Note: the PDK is modified. The flow below ran on ASAP7 with modified .lib files, in which the cells' delays, pin capacitances and power were randomly rescaled. The results are therefore not those of the original ASAP7. The other PDK files (.lef, .gds, wire RC) are unchanged.

`src/rtl/fifo_pack_pkg.sv`:
```
// rtl/fifo_pack_pkg.sv - shared defaults, FSM states and word type for the FIFO word packer
package fifo_pack_pkg;

    localparam int DEF_BYTE_W         = 8;
    localparam int DEF_BYTES_PER_WORD = 4;
    localparam int DEF_WORD_W         = DEF_BYTE_W * DEF_BYTES_PER_WORD;

    typedef enum logic [1:0] {
        ST_FILL  = 2'd0,
        ST_DRAIN = 2'd1,
        ST_OUT   = 2'd2
    } pack_state_t;

    typedef logic [DEF_WORD_W-1:0] word_t;

endpackage

```
`src/rtl/pack_byte_assembler.sv`:
```
// rtl/pack_byte_assembler.sv - byte lane registers, fill count and keep mask for one output word
module pack_byte_assembler
    import fifo_pack_pkg::*;
#(
    parameter int BYTE_W         = DEF_BYTE_W,
    parameter int BYTES_PER_WORD = DEF_BYTES_PER_WORD,
    localparam int CNT_W         = $clog2(BYTES_PER_WORD + 1)
) (
    input  logic                             clock,
    input  logic                             reset,
    input  logic                             capture,
    input  logic                             clear,
    input  logic [BYTE_W-1:0]                byte_in,
    output logic [CNT_W-1:0]                 cnt,
    output logic [BYTE_W*BYTES_PER_WORD-1:0] word,
    output logic [BYTES_PER_WORD-1:0]        keep
);

    logic [BYTE_W-1:0] lane_q [BYTES_PER_WORD];
    logic [BYTE_W-1:0] lane_d [BYTES_PER_WORD];
    logic [CNT_W-1:0]  cnt_q;
    logic [CNT_W-1:0]  cnt_d;
    logic              accept;

    // Count saturates at a full word; a capture beyond that is dropped rather than wrapping.
    always_comb begin
        accept = capture && (cnt_q < CNT_W'(BYTES_PER_WORD));
        cnt_d  = cnt_q;
        lane_d = lane_q;
        if (clear) begin
            cnt_d = '0;
            for (int i = 0; i < BYTES_PER_WORD; i++) begin
                lane_d[i] = '0;
            end
        end else if (accept) begin
            cnt_d = cnt_q + 1'b1;
            for (int i = 0; i < BYTES_PER_WORD; i++) begin
                if (cnt_q == CNT_W'(i)) begin
                    lane_d[i] = byte_in;
                end
            end
        end
    end

    always_ff @(posedge clock or negedge reset) begin
        if (!reset) begin
            cnt_q <= '0;
            for (int i = 0; i < BYTES_PER_WORD; i++) begin
                lane_q[i] <= '0;
            end
        end else begin
            cnt_q <= cnt_d;
            for (int i = 0; i < BYTES_PER_WORD; i++) begin
                lane_q[i] <= lane_d[i];
            end
        end
    end

    always_comb begin
        word = '0;
        keep = '0;
        for (int i = 0; i < BYTES_PER_WORD; i++) begin
            word[i*BYTE_W +: BYTE_W] = lane_q[i];
            keep[i]                  = (CNT_W'(i) < cnt_q);
        end
    end

    assign cnt = cnt_q;

endmodule

```
`src/rtl/fifo_word_packer.sv`:
```
// rtl/fifo_word_packer.sv - pops bytes from an 8-bit FIFO and packs them little-endian into words
module fifo_word_packer
    import fifo_pack_pkg::*;
#(
    parameter int BYTE_W         = DEF_BYTE_W,
    parameter int BYTES_PER_WORD = DEF_BYTES_PER_WORD
) (
    input  logic                             clock,
    input  logic                             reset,
    input  logic                             fifo_empty,
    input  logic [BYTE_W-1:0]                data_outp,
    output logic                             read_en,
    input  logic                             flush,
    output logic [BYTE_W*BYTES_PER_WORD-1:0] word_data,
    output logic [BYTES_PER_WORD-1:0]        word_keep,
    output logic                             word_valid,
    input  logic                             word_ready,
    output logic                             busy
);

    localparam int             CNT_W = $clog2(BYTES_PER_WORD + 1);
    localparam logic [CNT_W:0] FULL  = (CNT_W+1)'(BYTES_PER_WORD);

    pack_state_t      state_q, state_d;
    logic             rd_pend_q, rd_pend_d;
    logic             flush_req_q, flush_req_d;
    logic             flush_word_q, flush_word_d;
    logic             flush_req_clr;
    logic             lane_clear;
    logic             handshake;
    logic [CNT_W-1:0] cnt;
    logic [CNT_W:0]   fill_level;

    pack_byte_assembler #(
        .BYTE_W         (BYTE_W),
        .BYTES_PER_WORD (BYTES_PER_WORD)
    ) u_asm (
        .clock   (clock),
        .reset   (reset),
        .capture (rd_pend_q),
        .clear   (lane_clear),
        .byte_in (data_outp),
        .cnt     (cnt),
        .word    (word_data),
        .keep    (word_keep)
    );

    // Bytes already owned by this word, including the one arriving from the FIFO this cycle.
    assign fill_level = {1'b0, cnt} + {{CNT_W{1'b0}}, rd_pend_q};

    always_comb begin
        state_d       = state_q;
        flush_word_d  = flush_word_q;
        flush_req_clr = 1'b0;
        lane_clear    = 1'b0;
        word_valid    = (state_q == ST_OUT);
        handshake     = word_valid && word_ready;
        read_en       = reset && (state_q == ST_FILL) && !fifo_empty && !flush_req_q
                        && (fill_level < FULL);

        case (state_q)
            ST_FILL: begin
                if (fill_level == FULL) begin
                    state_d      = ST_OUT;
                    flush_word_d = 1'b0;
                end else if (flush_req_q) begin
                    if (rd_pend_q) begin
                        state_d = ST_DRAIN;
                    end else if (cnt != '0) begin
                        state_d      = ST_OUT;
                        flush_word_d = 1'b1;
                    end else begin
                        flush_req_clr = 1'b1;
                    end
                end
            end
            ST_DRAIN: begin
                if (!rd_pend_q) begin
                    state_d      = ST_OUT;
                    flush_word_d = 1'b1;
                end
            end
            ST_OUT: begin
                if (handshake) begin
                    lane_clear    = 1'b1;
                    state_d       = ST_FILL;
                    flush_req_clr = flush_word_q;
                    flush_word_d  = 1'b0;
                end
            end
            default: state_d = ST_FILL;
        endcase

        // A pulse arriving while an earlier flush is being retired starts a fresh request.
        flush_req_d = (flush_req_q && !flush_req_clr) || flush;
        rd_pend_d   = read_en;
    end

    always_ff @(posedge clock or negedge reset) begin
        if (!reset) begin
            state_q      <= ST_FILL;
            rd_pend_q    <= 1'b0;
            flush_req_q  <= 1'b0;
            flush_word_q <= 1'b0;
        end else begin
            state_q      <= state_d;
            rd_pend_q    <= rd_pend_d;
            flush_req_q  <= flush_req_d;
            flush_word_q <= flush_word_d;
        end
    end

    assign busy = (cnt != '0) || rd_pend_q || word_valid || flush_req_q;

endmodule

```
`config.mk`:
```
export PLATFORM = asap7
export DESIGN_NAME = fifo_word_packer
export DESIGN_NICKNAME = d
export VERILOG_FILES = /design/src/rtl/fifo_pack_pkg.sv /design/src/rtl/pack_byte_assembler.sv /design/src/rtl/fifo_word_packer.sv
export SDC_FILE = /design/constraint.sdc
export NUM_CORES = 1
export LEC_CHECK = 0
export ABC_CLOCK_PERIOD_IN_PS = 530
export BUFFER_PORTS_ARGS = -buffer_cell BUFx2_ASAP7_75t_R
export CAP_MARGIN = 10
export CORE_UTILIZATION = 35
export CORNER = TC
export CTS_BUF_LIST = BUFx16f_ASAP7_75t_R
export DETAILED_ROUTE_END_ITERATION = 6
export PLACE_DENSITY = 0.62
export SYNTH_ARGS = -nofsm -noshare
export SYNTH_HDL_FRONTEND = slang
export SYNTH_SLANG_ARGS = --single-unit
export TC_NLDM_LIB_FILES = /design/modified/asap7sc7p5t_AO_RVT_TT_nldm_211120.lib /design/modified/asap7sc7p5t_INVBUF_RVT_TT_nldm_220122.lib /design/modified/asap7sc7p5t_OA_RVT_TT_nldm_211120.lib /design/modified/asap7sc7p5t_SIMPLE_RVT_TT_nldm_211120.lib /design/modified/asap7sc7p5t_SEQ_RVT_TT_nldm_220123.lib
```
`constraint.sdc`:
```
# times in ps, capacitances in fF
create_clock -name clock -period 530 [get_ports clock]
set_input_delay 53 -clock clock [delete_from_list [all_inputs] [get_ports clock]]
set_output_delay 53 -clock clock [all_outputs]
set_load 0.5 [all_outputs]
```
`asap7_excerpts/config.mk`:
```
# Some lines of asap7/config.mk
# The design's config.mk overrides what is set with ?=.
export DONT_USE_CELLS          = *x1p*_ASAP7* *xp*_ASAP7*
export DONT_USE_CELLS          += SDF* ICG*
export PLACE_DENSITY ?= 0.60
export MIN_ROUTING_LAYER       ?= M2
export MIN_CLK_ROUTING_LAYER   ?= M4
export MAX_ROUTING_LAYER       ?= M7
```
`asap7_excerpts/tech.lef`:
```
# Some lines of asap7/lef/asap7_tech_1x_201209.lef
LAYER M2
  TYPE ROUTING ;
  DIRECTION HORIZONTAL ;
  WIDTH 0.018 ;
  PITCH 0.045 0.036 ;
END M2
LAYER M3
  TYPE ROUTING ;
  DIRECTION VERTICAL ;
  PITCH 0.036 ;
  WIDTH 0.018 ;
END M3
LAYER M4
  TYPE ROUTING ;
  DIRECTION HORIZONTAL ;
  PITCH 0.048 ;
  WIDTH 0.024 ;
END M4
LAYER M5
  TYPE ROUTING ;
  DIRECTION VERTICAL ;
  PITCH 0.048 ;
  WIDTH 0.024 ;
END M5
LAYER M6
  TYPE ROUTING ;
  DIRECTION HORIZONTAL ;
  PITCH 0.064 ;
  WIDTH 0.032 ;
END M6
LAYER M7
  TYPE ROUTING ;
  DIRECTION VERTICAL ;
  PITCH 0.064 ;
  WIDTH 0.032 ;
  TYPE ROUTING ;
  DIRECTION VERTICAL ;
END M7
# Some lines of asap7/lef/asap7sc7p5t_28_R_1x_220121a.lef
SITE asap7sc7p5t
  CLASS CORE ;
  SIZE 0.054 BY 0.270 ;
END asap7sc7p5t
```
`asap7_excerpts/setRC.tcl`:
```
# Some lines of asap7/setRC.tcl
# Resistance in kohm and capacitance in fF, per um of wire. Final timing uses extracted values instead.
set_layer_rc -layer M2 -resistance 4.62311E-02 -capacitance 1.84542E-01
set_layer_rc -layer M3 -resistance 3.63251E-02 -capacitance 1.53955E-01
set_layer_rc -layer M4 -resistance 2.03083E-02 -capacitance 1.89434E-01
set_layer_rc -layer M5 -resistance 1.93005E-02 -capacitance 1.71593E-01
set_layer_rc -layer M6 -resistance 1.18619E-02 -capacitance 1.76146E-01
set_layer_rc -layer M7 -resistance 1.25311E-02 -capacitance 1.47030E-01
set_wire_rc -signal -resistance 3.23151E-02 -capacitance 1.73323E-01
set_wire_rc -clock -resistance 5.13971E-02 -capacitance 1.44549E-01
```
`asap7_excerpts/modified/cells.lib`:
```
/* Modified .lib (not the original ASAP7 values) */
/* Excerpt of the modified library that the flow read. Cells: for some kinds of gate, the type with
   the most instances after synthesis of the first run. It also covers part of the worst setup path
   after layout of the first run. Delay tables are given for some arcs of that path, cut to the rows
   and columns near its slews and loads. The other tables are samples, cut to their first index
   points. All files have the units and conditions of the first. Other cells, attributes and tables
   are omitted. */
/* /design/modified/asap7sc7p5t_AO_RVT_TT_nldm_211120.lib (modified) */
library (asap7sc7p5t_AO_RVT_TT_nldm_211120) {
  delay_model : table_lookup;
  capacitive_load_unit (1,ff);
  leakage_power_unit : "1pW";
  time_unit : "1ps";
  voltage_unit : "1V";
  nom_voltage : 0.7;
  lu_table_template (delay_template_7x7_x1) {
    variable_1 : input_net_transition;
    variable_2 : total_output_net_capacitance;
  }
  cell (AO21x1_ASAP7_75t_R) {
    area : 0.08748;
    leakage_power () {
      value : 59.4532;
    }
    pin (Y) {
      direction : output;
      function : "(A1 * A2) + (B)";
      max_capacitance : 46.08;
      timing () {
        related_pin : "A1";
        timing_sense : positive_unate;
        timing_type : combinational;
        cell_rise (delay_template_7x7_x1) {
          index_1 ("5, 10, 20");
          index_2 ("0.72, 1.44, 2.88");
          values ( \
            "20.3625, 24.3591, 31.6214", \
            "21.7155, 25.7102, 32.9658", \
            "24.2008, 28.1998, 35.4702" \
          );
        }
      }
    }
    pin (A1) {
      direction : input;
      capacitance : 0.572706;
      rise_capacitance : 0.572706;
      fall_capacitance : 0.563903;
    }
    pin (A2) {
      direction : input;
      capacitance : 0.587121;
      rise_capacitance : 0.587121;
      fall_capacitance : 0.586698;
    }
    pin (B) {
      direction : input;
      capacitance : 0.587859;
      rise_capacitance : 0.581445;
      fall_capacitance : 0.587859;
    }
  }
}
/* /design/modified/asap7sc7p5t_INVBUF_RVT_TT_nldm_220122.lib (modified) */
library (asap7sc7p5t_INVBUF_RVT_TT_nldm_211120) {
  lu_table_template (delay_template_7x7_x1) {
    variable_1 : input_net_transition;
    variable_2 : total_output_net_capacitance;
  }
  cell (BUFx2_ASAP7_75t_R) {
    area : 0.0729;
    leakage_power () {
      value : 90.0412;
    }
    pin (Y) {
      direction : output;
      function : "A";
      max_capacitance : 92.16;
      timing () {
        related_pin : "A";
        timing_sense : positive_unate;
        timing_type : combinational;
        cell_fall (delay_template_7x7_x1) {
          index_1 ("5, 10, 20");
          index_2 ("1.44, 2.88, 5.76");
          values ( \
            "20.87, 24.315, 30.262", \
            "22.7744, 26.2439, 32.1916", \
            "26.9328, 30.3056, 36.1775" \
          );
        }
      }
    }
    pin (A) {
      direction : input;
      capacitance : 0.464823;
      rise_capacitance : 0.464823;
      fall_capacitance : 0.46478;
    }
  }
  cell (INVx1_ASAP7_75t_R) {
    area : 0.04374;
    leakage_power () {
      value : 17.394;
    }
    pin (Y) {
      direction : output;
      function : "!A";
      max_capacitance : 46.08;
      timing () {
        related_pin : "A";
        timing_sense : negative_unate;
        timing_type : combinational;
        cell_fall (delay_template_7x7_x1) {
          index_1 ("10, 20, 40");
          index_2 ("0.72, 1.44");
          values ( \
            "5.39911, 7.11172", \
            "7.07427, 9.36201", \
            "9.2883, 12.4758" \
          );
        }
      }
    }
    pin (A) {
      direction : input;
      capacitance : 0.675722;
      rise_capacitance : 0.675722;
      fall_capacitance : 0.675415;
    }
  }
}
/* /design/modified/asap7sc7p5t_OA_RVT_TT_nldm_211120.lib (modified) */
library (asap7sc7p5t_OA_RVT_TT_nldm_211120) {
  lu_table_template (delay_template_7x7_x1) {
    variable_1 : input_net_transition;
    variable_2 : total_output_net_capacitance;
  }
  power_lut_template (power_template_7x7_x1) {
    variable_1 : input_transition_time;
    variable_2 : total_output_net_capacitance;
  }
  cell (OA211x2_ASAP7_75t_R) {
    area : 0.11664;
    leakage_power () {
      value : 72.8852;
    }
    pin (Y) {
      direction : output;
      function : "(A1 * B * C) + (A2 * B * C)";
      max_capacitance : 92.16;
      timing () {
        related_pin : "A1";
        timing_sense : positive_unate;
        timing_type : combinational;
        cell_rise (delay_template_7x7_x1) {
          index_1 ("5, 10");
          index_2 ("1.44, 2.88");
          values ( \
            "30.2171, 35.026", \
            "31.8355, 36.6504" \
          );
        }
      }
      internal_power () {
        related_pin : "C";
        when : "(!A1 * A2 * B)";
        rise_power (power_template_7x7_x1) {
          index_1 ("5, 10");
          index_2 ("1.44, 2.88, 5.76");
          values ( \
            "0.284624, 0.293973, 0.305918", \
            "0.281642, 0.291202, 0.303968" \
          );
        }
      }
    }
    pin (A1) {
      direction : input;
      capacitance : 0.512497;
      rise_capacitance : 0.507279;
      fall_capacitance : 0.512497;
    }
    pin (A2) {
      direction : input;
      capacitance : 0.542753;
      rise_capacitance : 0.542484;
      fall_capacitance : 0.542753;
    }
    pin (B) {
      direction : input;
      capacitance : 0.413503;
      rise_capacitance : 0.413503;
      fall_capacitance : 0.406926;
    }
    pin (C) {
      direction : input;
      capacitance : 0.424677;
      rise_capacitance : 0.424677;
      fall_capacitance : 0.415649;
    }
  }
}
/* /design/modified/asap7sc7p5t_SIMPLE_RVT_TT_nldm_211120.lib (modified) */
library (asap7sc7p5t_SIMPLE_RVT_TT_nldm_211120) {
  lu_table_template (delay_template_7x7_x1) {
    variable_1 : input_net_transition;
    variable_2 : total_output_net_capacitance;
  }
  power_lut_template (power_template_7x7_x1) {
    variable_1 : input_transition_time;
    variable_2 : total_output_net_capacitance;
  }
  cell (AND3x1_ASAP7_75t_R) {
    area : 0.08748;
    pin (Y) {
      direction : output;
      function : "(A * B * C)";
      max_capacitance : 46.08;
      timing () {
        related_pin : "A";
        timing_sense : positive_unate;
        timing_type : combinational;
        cell_rise (delay_template_7x7_x1) {
          index_1 ("40, 80, 160");
          index_2 ("2.88, 5.76, 11.52");
          values ( \
            "38.8299, 49.9573, 71.4374", \
            "45.0812, 56.4301, 78.194", \
            "54.032, 65.3227, 87.0733" \
          );
        }
      }
    }
    pin (A) {
      direction : input;
      capacitance : 0.471804;
      rise_capacitance : 0.471282;
      fall_capacitance : 0.471804;
    }
    pin (B) {
      direction : input;
      capacitance : 0.442412;
      rise_capacitance : 0.442412;
      fall_capacitance : 0.432881;
    }
    pin (C) {
      direction : input;
      capacitance : 0.441832;
      rise_capacitance : 0.441832;
      fall_capacitance : 0.431422;
    }
  }
  cell (AND4x1_ASAP7_75t_R) {
    area : 0.10206;
    leakage_power () {
      value : 34.0873;
    }
    pin (Y) {
      direction : output;
      function : "(A * B * C * D)";
      max_capacitance : 46.08;
      timing () {
        related_pin : "D";
        timing_sense : positive_unate;
        timing_type : combinational;
        cell_rise (delay_template_7x7_x1) {
          index_1 ("80, 160");
          index_2 ("0.72, 1.44, 2.88");
          values ( \
            "36.2516, 40.2827, 47.0151", \
            "41.6615, 45.8653, 52.7874" \
          );
        }
      }
    }
    pin (A) {
      direction : input;
      capacitance : 0.475696;
      rise_capacitance : 0.47477;
      fall_capacitance : 0.475696;
    }
    pin (B) {
      direction : input;
      capacitance : 0.442017;
      rise_capacitance : 0.442017;
      fall_capacitance : 0.432935;
    }
    pin (C) {
      direction : input;
      capacitance : 0.439443;
      rise_capacitance : 0.439443;
      fall_capacitance : 0.428872;
    }
    pin (D) {
      direction : input;
      capacitance : 0.454223;
      rise_capacitance : 0.454223;
      fall_capacitance : 0.443842;
    }
  }
  cell (MAJx2_ASAP7_75t_R) {
    area : 0.13122;
    leakage_power () {
      value : 76.69;
    }
    pin (Y) {
      direction : output;
      function : "(A * B) + (A * C) + (B * C)";
      max_capacitance : 92.16;
      timing () {
        related_pin : "A";
        timing_sense : positive_unate;
        timing_type : combinational;
        cell_rise (delay_template_7x7_x1) {
          index_1 ("5, 10, 20");
          index_2 ("1.44, 2.88");
          values ( \
            "22.6788, 26.703", \
            "24.2225, 28.2388", \
            "27.6077, 31.6083" \
          );
        }
      }
    }
    pin (A) {
      direction : input;
      capacitance : 0.621523;
      rise_capacitance : 0.621144;
      fall_capacitance : 0.621523;
    }
    pin (B) {
      direction : input;
      capacitance : 1.17282;
      rise_capacitance : 1.16352;
      fall_capacitance : 1.17282;
    }
    pin (C) {
      direction : input;
      capacitance : 0.99737;
      rise_capacitance : 0.99737;
      fall_capacitance : 0.996505;
    }
  }
  cell (NAND2x1_ASAP7_75t_R) {
    area : 0.08748;
    leakage_power () {
      value : 31.9324;
    }
    pin (Y) {
      direction : output;
      function : "(!A) + (!B)";
      max_capacitance : 46.08;
      timing () {
        related_pin : "A";
        timing_sense : negative_unate;
        timing_type : combinational;
        cell_rise (delay_template_7x7_x1) {
          index_1 ("5, 10");
          index_2 ("0.72, 1.44");
          values ( \
            "11.5186, 14.8088", \
            "13.4227, 16.8209" \
          );
        }
      }
      internal_power () {
        related_pin : "B";
        rise_power (power_template_7x7_x1) {
          index_1 ("5, 10, 20");
          index_2 ("0.72, 1.44");
          values ( \
            "0.188078, 0.19556", \
            "0.180679, 0.186541", \
            "0.173359, 0.177819" \
          );
        }
      }
    }
    pin (A) {
      direction : input;
      capacitance : 0.772343;
      rise_capacitance : 0.772343;
      fall_capacitance : 0.744097;
    }
    pin (B) {
      direction : input;
      capacitance : 0.772458;
      rise_capacitance : 0.771298;
      fall_capacitance : 0.772458;
    }
  }
  cell (NOR2x1_ASAP7_75t_R) {
    area : 0.08748;
    leakage_power () {
      value : 49.2377;
    }
    pin (Y) {
      direction : output;
      function : "(!A * !B)";
      max_capacitance : 46.08;
      timing () {
        related_pin : "A";
        timing_sense : negative_unate;
        timing_type : combinational;
        cell_rise (delay_template_7x7_x1) {
          index_1 ("5, 10, 20");
          index_2 ("0.72, 1.44, 2.88");
          values ( \
            "12.2499, 15.953, 23.2483", \
            "14.2345, 17.9669, 25.3", \
            "17.3855, 21.5386, 28.9111" \
          );
        }
      }
    }
    pin (A) {
      direction : input;
      capacitance : 0.86117;
      rise_capacitance : 0.828819;
      fall_capacitance : 0.86117;
    }
    pin (B) {
      direction : input;
      capacitance : 0.874775;
      rise_capacitance : 0.874775;
      fall_capacitance : 0.872651;
    }
  }
  cell (OR3x1_ASAP7_75t_R) {
    area : 0.08748;
    leakage_power () {
      value : 37.5389;
    }
    pin (Y) {
      direction : output;
      function : "(A) + (B) + (C)";
      max_capacitance : 46.08;
      timing () {
        related_pin : "A";
        timing_sense : positive_unate;
        timing_type : combinational;
        cell_rise (delay_template_7x7_x1) {
          index_1 ("5, 10");
          index_2 ("0.72, 1.44, 2.88");
          values ( \
            "14.103, 17.3469, 23.5115", \
            "15.8792, 19.117, 25.2914" \
          );
        }
      }
    }
    pin (A) {
      direction : input;
      capacitance : 0.473207;
      rise_capacitance : 0.473207;
      fall_capacitance : 0.47153;
    }
    pin (B) {
      direction : input;
      capacitance : 0.44245;
      rise_capacitance : 0.433394;
      fall_capacitance : 0.44245;
    }
    pin (C) {
      direction : input;
      capacitance : 0.442678;
      rise_capacitance : 0.432778;
      fall_capacitance : 0.442678;
    }
  }
  cell (TIEHIx1_ASAP7_75t_R) {
    area : 0.04374;
    leakage_power () {
      value : 0.455953;
    }
    pin (H) {
      direction : output;
      function : "1";
    }
  }
}
/* /design/modified/asap7sc7p5t_SEQ_RVT_TT_nldm_220123.lib (modified) */
library (asap7sc7p5t_SEQ_RVT_TT_nldm_220123) {
  lu_table_template (delay_template_7x7) {
    variable_1 : input_net_transition;
    variable_2 : total_output_net_capacitance;
  }
  power_lut_template (passive_power_template_7x1) {
    variable_1 : input_transition_time;
  }
  cell (DFFASRHQNx1_ASAP7_75t_R) {
    area : 0.37908;
    leakage_power () {
      value : 155.82;
    }
    pin (QN) {
      direction : output;
      function : "IQN";
      max_capacitance : 46.08;
      timing () {
        related_pin : "CLK";
        timing_sense : non_unate;
        timing_type : rising_edge;
        cell_rise (delay_template_7x7) {
          index_1 ("10, 20, 40");
          index_2 ("5.76, 11.52, 23.04");
          values ( \
            "62.2456, 80.9401, 116.362", \
            "64.8317, 83.5419, 118.844", \
            "69.1268, 87.8185, 123.242" \
          );
        }
      }
    }
    pin (CLK) {
      direction : input;
      capacitance : 0.398093;
      rise_capacitance : 0.398093;
      fall_capacitance : 0.396543;
      internal_power () {
        when : "(!D * !RESETN * !SETN * !QN)";
        rise_power (passive_power_template_7x1) {
          index_1 ("5, 10, 20");
          values ( \
            "0.216281, 0.213927, 0.209975" \
          );
        }
      }
    }
    pin (D) {
      direction : input;
      capacitance : 0.483044;
      rise_capacitance : 0.483044;
      fall_capacitance : 0.480529;
    }
    pin (RESETN) {
      direction : input;
      capacitance : 0.636219;
      rise_capacitance : 0.636219;
      fall_capacitance : 0.634099;
    }
    pin (SETN) {
      direction : input;
      capacitance : 0.928327;
      rise_capacitance : 0.926426;
      fall_capacitance : 0.928327;
    }
    ff (IQN,IQNN) {
      clear : "!SETN";
      clocked_on : "CLK";
      next_state : "!D";
      preset : "!RESETN";
    }
  }
}
```
The following results are with the modified .lib, not the original.
* Word level (Yosys, flattened, before mapping)
Index checks and enable logic that the tools add are counted.
W data, S select, Z words.
** Storage, ports and cells
- Input bits :: 13
- Output and inout bits :: 39
- Register bits :: 40
- Logic and storage cells :: 88
** Operators by class
- Eq/ne operators :: 12
- $lt $le $gt $ge :: 6
- Reductions and logical operators :: 29
- Muxes and demuxes :: 30
- $add $sub $neg :: 2
** Operator list (number)
- $mux W32 :: 2
- $mux W8 :: 4
- $mux W1 :: 13
- $mux W2 :: 6
- $reduce_bool A2 Y1 :: 5
- $reduce_and A2 Y1 :: 4
- $logic_and A1 B1 Y1 :: 7
- $eq A3 B2 Y1 const B :: 2
- $lt A1 B3 Y1 const A :: 2
- $lt A2 B3 Y1 const A :: 2
- $mux W3 :: 2
- $ne A3 B2 Y1 const B :: 2
- $pmux W2 S3 :: 1
- $reduce_and A6 Y1 :: 1
- $reduce_bool A3 Y1 :: 2
- $add A3 B1 Y4 :: 1
- $eq A4 B3 Y1 const B :: 1
- $logic_or A1 B1 Y1 :: 4
- $lt A4 B3 Y1 const B :: 1
- $ne A4 B2 Y1 const B :: 1
- $reduce_and A4 Y1 :: 1
- $add A3 B1 Y3 const B :: 1
- $eq A3 B1 Y1 const B :: 1
- $logic_not A1 Y1 :: 3
- 10 further kinds :: 10

* Depth between registers and ports, before layout
Gate-level depths: netlist of the first run.
- Depth after elaboration :: 9
- Mapped depth :: 8
- Depth with buffers taken out :: 5

* Hierarchy
From an unflattened synthesis of the first run, not the netlist that was laid out.
** Second synthesis, totals
- Cells, all modules :: 255
- Area, all modules :: 33.869 um^2
** By module, submodules not included
- pack_byte_assembler :: times used 1, area an instance 28.154 um^2, cells each 208, sequential area each 13.268 um^2
- fifo_word_packer :: times used 1, area an instance 5.715 um^2, cells each 47, sequential area each 1.895 um^2

* Worst setup path after synthesis of the first run
Ideal clock, no wire load.
- Kind :: register to register
- Start point :: reg u_asm.cnt_q[2], in the netlist u_asm.cnt[2]
- End point :: reg u_asm.lane_q (netlist bit u_asm.word[14])
- Buffers on the path :: 3
- Path slack :: 296.0 ps
- Arrival :: 217.9 ps
- Data required time :: 513.9 ps
- Stages on the path, launching flop included :: 9
- Clock period less this slack :: 234.0 ps
- Library setup time :: 16.1 ps
- Cell sequence :: DFFASRHQNx1 -> BUFx6f -> INVx6 -> OR3x1 -> OR2x2 -> BUFx6f -> BUFx12f -> NAND2x1 -> OA211x2
** On the way
- Cells in the longest elaborated chain, start to end :: 4
- Elaborated cells on any way between the ends :: 6
- Classes of those cells :: order compare: 1; eq/ne: 1; reduce/logical: 4
** Ends and longest elaborated chain
- from (decl) :: RTL line pack_byte_assembler.sv:21 : logic [CNT_W-1:0] cnt_q;
- from (signal assigned) :: RTL line pack_byte_assembler.sv:52 : cnt_q <= cnt_d;
- $lt A3 B3 Y1 :: RTL line pack_byte_assembler.sv:27 : accept = capture && (cnt_q < CNT_W'(BYTES_PER_WORD));
- $logic_and A1 B1 Y1 :: RTL line pack_byte_assembler.sv:27
- $reduce_bool A2 Y1 (no line)
- $reduce_and A2 Y1 (no line) (*)
- to (signal, indexed assignment) :: RTL line pack_byte_assembler.sv:54 : lane_q[i] <= lane_d[i];
- to (decl) :: RTL line pack_byte_assembler.sv:19 : logic [BYTE_W-1:0] lane_q [BYTES_PER_WORD];
Every way passes the cells marked *; elsewhere a longest branch is shown, timed or not.
A chain may end at the register's enable or synchronous reset.

* Final worst setup path of the first run
- Start point :: reg u_asm.cnt_q[2], in the netlist u_asm.cnt[2]
- End point :: out busy
** On the way
- Cells in the longest elaborated chain, start to end :: 4
** Ends and longest elaborated chain
- $reduce_bool A3 Y1 :: RTL line fifo_word_packer.sv:113 : assign busy = (cnt != '0) || rd_pend_q || word_valid || flush_req_q;
- $logic_or A1 B1 Y1 (3 in a row) :: RTL line fifo_word_packer.sv:113
- to (decl) :: RTL line fifo_word_packer.sv:18 : output logic busy
No other way between the ends.

* Use of the excerpt's cells after synthesis of the first run
** Instances and area
- INVx1 :: number 44, total area 1.925 um^2
- DFFASRHQNx1 :: number 40, total area 15.163 um^2
- OA211x2 :: number 33, total area 3.849 um^2
- NAND2x1 :: number 28, total area 2.449 um^2
- AO21x1 :: number 9, total area 0.787 um^2
- BUFx2 :: number 6, total area 0.437 um^2
- OR3x1 :: number 4, total area 0.350 um^2
- AND4x1 :: number 3, total area 0.306 um^2
- AND3x1 :: number 3, total area 0.262 um^2
- NOR2x1 :: number 3, total area 0.262 um^2
- MAJx2 :: number 1, total area 0.131 um^2
- TIEHIx1 :: number 1, total area 0.044 um^2
- types not in the excerpt (15) :: number 32, total area 3.660 um^2
- all cells :: number 207, total area 29.627 um^2

* Slew, load and delay along the final worst setup path of the first run
Loads are pin plus wire capacitance. Wire resistance can move a delay away from a plain table lookup.
** Launch
- Kind :: register to output
- Launch clock arrival :: 43.3 ps
** Arc by arc
- DFFASRHQNx1 :: pins CLK to QN, edge in and out rise to rise, wire delay to the input 0.0 ps, input slew 11.6 ps, load 8.49 fF, cell delay 71.2 ps, output arrival 114.5 ps
- AND3x1 :: pins A to Y, edge in and out rise to rise, wire delay to the input 0.5 ps, input slew 68.7 ps, load 9.40 fF, cell delay 67.5 ps, output arrival 182.5 ps
- AND4x1 :: pins D to Y, edge in and out rise to rise, wire delay to the input 0.4 ps, input slew 86.4 ps, load 0.71 fF, cell delay 36.6 ps, output arrival 219.5 ps
- INVx1 :: pins A to Y, edge in and out rise to fall, wire delay to the input 0.0 ps, input slew 14.3 ps, load 0.48 fF, cell delay 5.5 ps, output arrival 225.0 ps
- BUFx2 :: pins A to Y, edge in and out fall to fall, wire delay to the input 0.0 ps, input slew 5.1 ps, load 0.66 fF, cell delay 19.0 ps, output arrival 244.1 ps
** End of the path
- Arrival :: 244.1 ps
- Data required time :: 477.0 ps
- Path slack :: 232.9 ps

The following results are with the modified .lib, not the original.
==> results of run 1 <==
==> placed cells by master, fill, tap and decap left out, types with 3 or more instances in the layout <==
master	n
AND4x1	3
TIEHIx1	40
AND2x2	3
OR3x1	4
OA211x2	33
OR2x2	3
AND3x1	3
NAND2x1	28
BUFx16f	6
INVx1	44
NOR2x1	3
BUFx2	51
AO21x1	9
OA21x2	3
DFFASRHQNx1	40
OAI21x1	3
==> power breakdown <==
group	internal, mW	switching (mW)	total [mW]
sequential	0.0754	0.0155	0.0909
combinational	0.0818	0.0519	0.134
clock	0.0852	0.0332	0.118
==> state kept, by name, summed over array words and instances (netlist names) <==
register,count
flush_req_q,1
u_asm.word,32
state_q,2
flush_word_q,1
u_asm.cnt,3
rd_pend_q,1
==> logic make-up after synthesis <==
logic type                 share of synthesized area [%]
AOI/OAI and AO/OA                                  19.54
and+or+nand+nor                                    16.49
DFF                                                51.18
other                                             0.1476
adders and majority gates                         0.4429
buffers and inverters                              12.20
==> through the flow <==
step,power (mW),instance area [µm²],hold WS [ps]
final,0.3430,37.44,28.90
after global routing,0.3565,37.44,28.16
after CTS,0.3452,37.44,28.29
after detailed placement,0.2263,35.40,68.60
after global placement,0.2259,35.40,67.74
after floorplan,0.1945,31.33,36.71
==> final cells by class <==
cell class / instances / area share [%]
Tie cell: 40 / 4.673
Clock buffer: 6 / 5.140
Timing Repair Buffer: 51 / 9.930
Inverter: 45 / 5.452
Tap cell: 66 / 5.140
Sequential cell: 40 / 40.50
Multi-Input combinational cell: 106 / 28.86
Clock inverter: 2 / 0.3115
==> worst reg2reg max path: cells and delay by family (launching register included) <==
kind,cells,stage delay (ps)
buf+inv,1,16
simple gates,1,103
compound gates,1,106
flops,1,51
==> layer usage <==
| layer | GRT usage [%] | vias up |
|---|---|---|
| M3 | 11.17 | 105 |
| M7 | 0 | - |
| M6 | 0 | 0 |
| M1 | - | 800 |
| M5 | 2.293 | 0 |
| M2 | 12.51 | 1124 |
| M4 | 2.175 | 38 |
==> final timing paths <==
check / start / slack, ps / to
worst max-delay path: u_asm.cnt[2]$_DFFE_PN0P_ / 233 / busy
max in group asynchronous: reset / 443 / u_asm.word[0]$_DFFE_PN0P_
worst max register to register: state_q[0]$_DFFE_PN0P_ / 248 / u_asm.word[17]$_DFFE_PN0P_
worst min-delay path: flush / 29 / flush_req_q$_DFF_PN0_
min in group asynchronous: reset / 51 / rd_pend_q$_DFF_PN0_
worst min register to register: flush_word_q$_DFFE_PN0P_ / 68 / flush_req_q$_DFF_PN0_
==> run summary, run 1 <==
The flow ran to the end, and the final reports show no timing, DRC or antenna violations. The post-route setup TNS was 0 ps. The number of library cell types mapped by synthesis is 27.

Including well taps, the total number of placed cells is 348. Area of the mapped netlist: 29.63 µm². The tool flagged a number of max-cap violations equal to 0. In the detailed route, the total length drawn on M3 is 284 µm. At the worst endpoint, the arrival time is 244 ps. After floorplanning, the core was divided into 33 placement rows. The floorplan core area is 81.31 µm², and the maximum level of the CTS H-tree is 2. The share of cells above drive strength 1 is 36.21%.

Among all cell types in the netlist, the one instantiated most often is INVx1. STA classifies the critical path startpoint as a flip-flop. The delay contributed by the slowest stage of the critical path is 71 ps.

The run gives 5 as the total clock buffers created by CTS. Setup repair after global routing left no endpoint under its margin. Wires add up to 583 µm. Global routing used 5.735% of the available tracks. The clock period could shrink to 297.1 ps.

The tools report the instance count of the mapped netlist as 207. The die is 11.20 µm tall. For this block, the initial DRC count from the detailed router was 57.

The tools report the number of global-route vias before repair as 1940. In this run, post-CTS repair resized a total of 0 instances. Vias per cell: 5.806. The number of buffers and inverters on the critical path is 2.

For this run, the share of the core covered by cells in the final layout is 46.05%. The share of the clock period used by the worst path was 56.06%; the count of TritonRoute iterations in the first routing pass was 4. The net count of the finished layout was 302. The clock tree skew after final layout came out at 2.708 ps.

The worst hold path cell count came out at 3. Walking the worst path, the cells encountered are AND3x1, AND4x1, INVx1, BUFx2. The die covers 125.4 µm². The largest driver fanout on the critical path came out at 12.

After clock tree synthesis, the clock-pin slew on the worst setup and hold paths is 12 ps. Setup violations remaining at the end of the flow were counted as 0. Relative to the synthesized area, the layout overhead comes to 26.38%.

The detailed-routing wirelength on M2 came out at 223 µm. The M4 wirelength from detailed routing came out at 43 µm. The tree is rooted in a BUFx16f. The tools report the number of warnings issued by yosys as 1.

The mean instance size in the synthesized netlist is 0.1431 µm². The number of buffers added for setup after CTS was 0. Data on the critical path is required at its endpoint by 477 ps. Summing over every cut layer, the via total after detailed routing is 2067. For the remaining routing DRC violations, the log shows 0. The worst hold path belongs to the class in -> reg. The filler cells instantiated in the layout total 448.

52 I/O pins were placed. TritonCTS built the clock tree. The run gives 14.63 nW as the static leakage. The starting utilization of the core area is 36.44%, and the wire length per cell after detailed routing is 1.638 µm.

The most used flip-flop cell after synthesis is DFFASRHQNx1. The master of the slowest instance on the critical path is DFFASRHQNx1. Prior to clock tree synthesis, the placed netlist has a worst setup slack of 237.6 ps. VDD sags by at most 2.306 mV. During placement, the flow inserted port buffers numbering 51. The type of the worst setup path was reg -> out. The number of cells on the worst reg-to-reg path is 3. The die is 11.20 µm wide. The family with the most delay on the worst path is simple AND/OR/NAND/NOR gates. The area taken by flip-flops and latches is 15.16 µm², and the sequential-to-total area share from yosys stat is 51.18%. The number of gates on the worst path with buffers counted was 4; the pin count of the biggest net entering global routing was 42. The number of hold buffers added after CTS was 0; the worst-case setup margin in the final layout was 232.9 ps. Number of flip-flops and latches in the synthesized netlist: 40. Yosys attributes the largest share of cell area to DFFASRHQNx1 (51%), OA211x2 (13%), NAND2x1 (8.3%).

The final hold violation count is 0, and the number of max-slew violations in the final report is 0. Clock tree synthesis found a total of 40 sinks. Largest area contributor in the netlist: DFFASRHQNx1. In this run the remaining antenna-violating nets after routing total 0.

The total power density per cell area was 9162 nW/µm²; the maximum number of buffers from clock root to sink was 2. The transition time at the pin with the least slew margin works out to 210.5 ps. The number of inserted diodes is 0, and the fmax is 3.365 GHz.

Routability-driven placement finished with a final weighted congestion of 0.5610. The sum of net half-perimeters after detailed placement was 417.3 µm. The first global-routing pass estimated 916 µm of wire. The clock latency reported for the late side of the worst-skew pair is 45 ps, and the async set-or-reset flop fraction in the synthesized netlist is 100.0%.

After global routing the overflow that remains totals 0. The portion of synthesized cell area occupied by the leading cell type was 51.18%. The logs give 356 for the number of standard cells in the layout, taps in and fillers out and 10.80 µm² for the footprint of the multi-input gates. The commonest cells after synthesis are INVx1 (44), DFFASRHQNx1 (40), OA211x2 (33). In this run the top signal layer used is M5.

Worst relative slew slack: 34.20%. The critical path endpoint category was an output port.
Note: power is estimated with default switching activity, not from simulation.
==> inputs of run 2 (changes only) <==
--- a/config.mk
+++ b/config.mk
@@ -5,14 +5,14 @@
 export SDC_FILE = /design/constraint.sdc
 export NUM_CORES = 1
 export LEC_CHECK = 0
-export ABC_CLOCK_PERIOD_IN_PS = 530
+export ABC_CLOCK_PERIOD_IN_PS = 260
 export BUFFER_PORTS_ARGS = -buffer_cell BUFx2_ASAP7_75t_R
 export CAP_MARGIN = 10
 export CORE_UTILIZATION = 35
 export CORNER = TC
 export CTS_BUF_LIST = BUFx16f_ASAP7_75t_R
 export DETAILED_ROUTE_END_ITERATION = 6
-export PLACE_DENSITY = 0.62
+export PLACE_DENSITY = 0.64
 export SYNTH_ARGS = -nofsm -noshare
 export SYNTH_HDL_FRONTEND = slang
 export SYNTH_SLANG_ARGS = --single-unit
==> constraint.sdc (replaced) <==
# times in ps, capacitances in fF
create_clock -name clock -period 260 [get_ports clock]
set_input_delay 26 -clock clock [delete_from_list [all_inputs] [get_ports clock]]
set_output_delay 26 -clock clock [all_outputs]
set_load 0.5 [all_outputs]
The following results are with the modified .lib, not the original.
==> run 2 against run 1 <==
Net effect: critical path depth unchanged; setup slack worse by 220 ps; global-route usage rose by 0.30 points; worst hold slack worse by 26 ps; count of clock-buffer cells in the layout fell by 1; critical endpoint is now read_en; largest cell class unchanged.
==> run summary, run 2 (same netlist as run 1, synthesis figures left out) <==
In the routed design, unresolved DRC markers number 0. The type of the worst setup path was reg -> out. Counting tap cells, the placed design contains a total of 356 instances. After layout, the design draws a total of 0.6848 mW.

Setup violations remaining at the end of the flow were counted as 0. For this run, the total global-route usage over all layers was measured as 6.033%. The run gives 226 ps as the data arrival time of the critical path. The post-place instance area is 36.16 µm². Total clock buffers created by CTS: 5. Entering global routing, the biggest net connects 41 pins. For the finished layout, the period the worst path requires is 251.7 ps. In this run switching power makes up 29.63% of total power.

In this run the deepest clock path goes through 2 buffers. The run gives 0 as the number of max-slew violations in the final report. The share of cells above drive strength 1 was 37.79%. Headroom to the max-slew limit came out at 60.10%.

The logs give 439.9 µm for the sum of net half-perimeters after detailed placement and 596 µm for the total length of routed wires. Vias per cell: 5.923. The share of the clock period used by the worst path came out at 96.82%. Maximum level of the CTS H-tree: 2. Once layout is done, the placed cells without fillers occupy 38.04 µm². For the sink count of the clock tree, the log shows 40. The first-iteration detailed-routing DRC count is 100, and the number of placement rows is 33.

Dividing the detail-routed wire length by the instance count gives 1.633 µm. Nature of the critical path startpoint: a flip-flop. The static leakage was 15.44 nW; the pre-CTS worst setup slack was 21.12 ps.

Across the routed clock network, the largest skew measured is 2.784 ps. The first global-routing pass estimated 951 µm of wire. In this run the tool buffered the top-level ports with 51 buffer cells. Most common cell after layout, fill and taps aside: BUFx2. The final hold violation count is 0. The tools report the maximum resistive drop on vdd as 5.449 mV. The setup check on the worst reg-to-reg path leaves a slack of 19 ps.

The number of antenna diodes in the final layout is 0. Static timing analysis puts the maximum clock frequency at 3.973 GHz. The largest driver fanout on the critical path works out to 6. The tool flagged a number of max-cap violations equal to 0. STA puts the critical path data required time at 234 ps. The logs give 365 for the number of standard cells in the layout, taps in and fillers out and 81.31 µm² for the floorplan core area. The total overflow left after global routing is 0. The die covers 125.4 µm². The logs give 0 for the number of antenna-violating nets in the routed design and 1998 for the number of global-route vias before repair.

The cell at the root of the clock tree is BUFx16f. TritonCTS built the clock tree. The final layout contains 312 nets.

The count of TritonRoute iterations in the first routing pass is 3. The number of flip-flops in the largest register was 32. The tightest min-delay check is of the in -> reg type. At the end of routability-driven placement, the weighted congestion stood at 0.5198.

The height of the die was 11.20 µm. After clock tree synthesis, the clock-pin slew on the worst setup and hold paths is 11 ps. Die extent in x: 11.20 µm. Relative to the synthesized area, the layout overhead comes to 28.39%. The final route contains 2162 vias. For the number of primary I/O pins, the log shows 52.

The run finished with clean final reports. Post-route setup TNS: 0 ps. For the count of instances resized after the clock tree is built, the log shows 0. The share of total power dissipated in the clock network is 30.4%.

Once the floorplan was initialized, standard cells occupied 36.44% of the core. Combinational logic burns 43.3% of the power. The worst-case setup margin in the final layout was 8.280 ps. Summed over all nets, the switching power comes to 0.2029 mW. Setup repair after global routing left no endpoint under its margin. Internal power comes to 0.4819 mW.

In this run the power density over the cells is 18000 nW/µm². The proportion of power drawn by flip-flops and latches came out at 26.3%. The worst setup path is captured at an output port.

Clock latency on the worst-skew pair, taken at its later pin, is 44 ps. For the pin with the worst max-slew slack, the measured transition is 127.7 ps. The library cells used most frequently in the layout, excluding fill and tap cells, are BUFx2 (51), INVx1 (45), DFFASRHQNx1 (40), TIEHIx1 (40), OA211x2 (33).
run 2: worst paths after layout:
path                                          startpoint                          to  cells after the start
worst max-delay path            u_asm.cnt[0]$_DFFE_PN0P_                     read_en                      4
worst min-delay path                               flush       flush_req_q$_DFF_PN0_                      3
worst max register to register  u_asm.cnt[2]$_DFFE_PN0P_  u_asm.word[13]$_DFFE_PN0P_                      5
worst min register to register     flush_req_q$_DFF_PN0_       flush_req_q$_DFF_PN0_                      3
max in group asynchronous                          reset   u_asm.word[2]$_DFFE_PN0P_                      2
min in group asynchronous                          reset         rd_pend_q$_DFF_PN0_                      2
run 2: layer usage:
layer  global-route usage, %  routed length (µm)  part of all wire [%]
M3                     11.87                 295                    49
M6                         0                   0                     0
M4                     1.591                  45                   7.6
M7                         0                   0                     0
M5                     2.900                  35                   5.9
M2                     13.22                 220                    37
run 2: power groups by stage:
| stage | sequential, mW | clock (mW) | combinational [mW] |
|---|---|---|---|
| floorplan | 0.179 | 0 | 0.218 |
| global placement | 0.184 | 0 | 0.292 |
| finish | 0.180 | 0.208 | 0.297 |
| global route | 0.182 | 0.215 | 0.313 |
| detailed placement | 0.184 | 0 | 0.293 |
| CTS | 0.180 | 0.210 | 0.299 |
run 2: repair_timing:
item / CTS / global route
setup endpoints to repair: 1 / 0
setup buffers: 2 / 0
hold buffers: 0 / 0
run 2: metrics by stage:
step	hold slack (ps)	util, %
CTS	2.214	46.78
global placement	48.90	44.47
detailed placement	49.89	44.47
floorplan	9.705	-
finish	2.586	46.78
global route	3.207	46.78
run 2: worst max-delay path, cell delays in order, from the launching register on:
cell and delay, ps:
DFFASRHQNx1 56, OR2x6 33, OA21x2 29, AND5x1 41, BUFx2 22
run 2: area by class of cell:
cell class | instances | area (µm²)
Fill cell | 440 | 43.27
Inverter | 45 | 2.041
Tie cell | 40 | 1.750
Sequential cell | 40 | 15.16
Timing Repair Buffer | 61 | 4.651
Multi-Input combinational cell | 106 | 10.80
Tap cell | 66 | 1.925
Clock buffer | 5 | 1.604
Clock inverter | 2 | 0.1021
==> inputs of run 3 (changes only) <==
==> constraint.sdc (replaced) <==
# times in ps, capacitances in fF
create_clock -name clock -period 260 [get_ports clock]
set_input_delay 78 -clock clock [delete_from_list [all_inputs] [get_ports clock]]
set_output_delay 78 -clock clock [all_outputs]
set_load 0.5 [all_outputs]
The following results are with the modified .lib, not the original.
==> run 3 against run 2 <==
Net effect: the run now ends with negative setup slack unresolved; utilization increased by 2.0 points; worst hold slack improved by 51 ps; total power increased by 5.3%; maximum frequency decreased by 8.4%; non-clock buffer count increased by 10; sequential power about the same; clock power increased by 2%; critical endpoint unchanged; highest routed layer unchanged.
==> run summary, run 3 (same netlist as run 1, synthesis figures left out) <==
The number of I/O port buffers was 51. For the data arrival time of the critical path, the log shows 197 ps. The transition time at the pin with the least slew margin came out at 119.8 ps.

The root buffer cell chosen for the clock tree is BUFx16f. The first-iteration detailed-routing DRC count came out at 53. In the layout the commonest cells are BUFx2 (47), INVx1 (44), DFFASRHQNx1 (40), TIEHIx1 (40), OA211x2 (33).

The final setup violation count is 4, and the remaining routing DRC violations is 0. Between clock sinks in the finished design, the worst skew comes to 2.756 ps. The run gives 39.66 µm² as the final cell area excluding filler cells.

Startpoint of the most critical register-to-register path: u_asm.cnt[1]$_DFFE_PN0P_. Once detail routing completed, the nets flagged for antenna violations numbered 0. The clock latency reported for the late side of the worst-skew pair is 45 ps, and the total length of routed wires is 625 µm. The floorplan die area was 125.4 µm². The core region is 81.31 µm².

Hold is met by 53.84 ps. The net count of the finished layout is 322. TritonCTS built the clock tree.

The floorplan step set the die width to 11.20 µm. The total overflow left after global routing is 0. Worst hold path cell count: 3.

After clock tree synthesis, the clock-pin slew on the worst setup and hold paths is 11 ps. Summed over all failing endpoints, the final setup total negative slack is -29.04 ps. For the fmax, the log shows 3.639 GHz. Worst relative slew slack: 62.56%. Dividing total power by cell area gives a power density of 18180 nW/µm².

Setup repair after global routing could not meet its margin everywhere. The overall global routing resource usage came out at 6.181%. The worst setup path is of the reg -> out kind. Most common cell after layout, fill and taps aside: BUFx2. Along the worst path, the maximum fanout reaches 2. The number of flip-flops in the largest register works out to 32.

In this run, CTS created clock tree buffers numbering 5. The run gives 2210 as the via count of the routed design. The run finished, with violations left.

Share of the clock period used by the worst path: 105.7%. Cells with a size suffix above 1 make up 41.29% of the layout. The logs give 0 for the number of max-slew violations in the final report and 4 for the count of TritonRoute iterations in the first routing pass. Across the VDD grid, the largest voltage drop is 4.595 mV. The worst hold path belongs to the class in -> reg. The clock period minus final worst setup slack was 274.8 ps. The tools report the nature of the critical path startpoint as a flip-flop.

In this run the cell area measured after placement is 36.28 µm². The run gives 52 as the number of primary I/O pins. The checks that failed: negative setup slack. For the number of global-route vias before repair, the log shows 2073. Routability-driven placement finished with a final weighted congestion of 0.5882. The tools report the number of placement rows as 33. The floorplan step set the die height to 11.20 µm. Fill cells in the final layout number 441. Number of cells traversed by the worst register-to-register path: 6.

The number of inserted diodes is 0. Terminating pin of the worst hold path: flush_req_q$_DFF_PN0_. The tools report the worst-case setup margin in the final layout as -14.81 ps. The register-to-register path setup slack came out at 6 ps.

Across the run, the number of max-cap violations was 0. In this run the number of H-tree levels came out at 2. The pin count of the biggest net entering global routing came out at 41. The endpoint identified for the worst register-to-register timing path is u_asm.word[25]$_DFFE_PN0P_. The static leakage came out at 17.29 nW. The clock drives 40 sinks. The sum of net half-perimeters after detailed placement is 443 µm, and the starting utilization of the core area is 36.44%. Global routing consumed, on the M2 layer, 13.04% of the routing resources. The required time of the critical path came out at 182 ps. The worst setup path is captured at an output port. Dividing the detail-routed wire length by the instance count gives 1.662 µm.

Global routing used 12.32% of the available M3 tracks. The M4 routing resource usage after global routing was 1.851%. Counting along the longest clock path gives a buffer depth of 2.

The first-pass GRT wire length is 981 µm. The global routing stage identified its most utilized layer as M2. The final hold violation count was 0; the vias per cell was 5.878. In this run the most critical hold path is launched from flush. From synthesis to final layout, the design area changed by 33.86%. At the placement stage, the worst setup path has a slack of 10.35 ps.
==> run 3: per-stage QoR <==
step	power [mW]	instances	util, %
2_1_floorplan	0.3966	246	-
3_3_place_gp	0.4729	358	44.61
3_5_place_dp	0.4748	358	44.61
4_1_cts	0.7176	376	48.45
5_1_grt	0.7467	376	48.77
6_report	0.7210	376	48.77
==> run 3: cell type report <==
type | count | area [µm²] | share of cell area, %
Sequential cell | 40 | 15.16 | 38.24
Multi-Input combinational cell | 106 | 11.24 | 28.35
Timing Repair Buffer | 71 | 5.759 | 14.52
Inverter | 45 | 2.056 | 5.184
Tap cell | 66 | 1.925 | 4.853
Tie cell | 40 | 1.750 | 4.412
Clock buffer | 5 | 1.604 | 4.044
Clock inverter | 3 | 0.1604 | 0.4044
==> run 3: layer usage <==
metal  vias up  wire length [µm]
M3         134               310
M2        1192               228
M7           -                 0
M4          44                48
M5           0                38
M1         840                 -
M6           0                 0
==> run 3: timing repair <==
| action | 4_1_cts | 5_1_grt |
|---|---|---|
| resized for setup | 11 | 6 |
| hold endpoints to repair | 0 | 0 |
| hold buffers | 0 | 0 |
| pin swaps | 4 | 2 |
| setup endpoints to repair | 3 | 18 |
| cloned | 0 | 0 |
| setup buffers | 10 | 0 |
==> run 3: how the worst max path moves through the flow <==
stage	to	cells after the start	from	slack (ps)
2_1_floorplan	busy	5	u_asm.cnt[2]$_DFFE_PN0P_	16
3_3_place_gp	read_en	3	u_asm.cnt[2]$_DFFE_PN0P_	11
3_5_place_dp	read_en	3	u_asm.cnt[2]$_DFFE_PN0P_	10
4_1_cts	read_en	4	u_asm.cnt[1]$_DFFE_PN0P_	-17
5_1_grt	read_en	4	u_asm.cnt[1]$_DFFE_PN0P_	-19
6_report	read_en	4	u_asm.cnt[1]$_DFFE_PN0P_	-15
==> run 3: critical path: stages, from the launching register on <==
cell and delay [ps]:
DFFASRHQNx1 49, OR2x6 32, OA21x2 30, AND5x2 22
BUFx3 19
==> run 3: power breakdown <==
group,switching (mW),total [mW],internal (mW)
combinational,0.123,0.330,0.207
clock,0.0652,0.212,0.146
sequential,0.0257,0.179,0.154
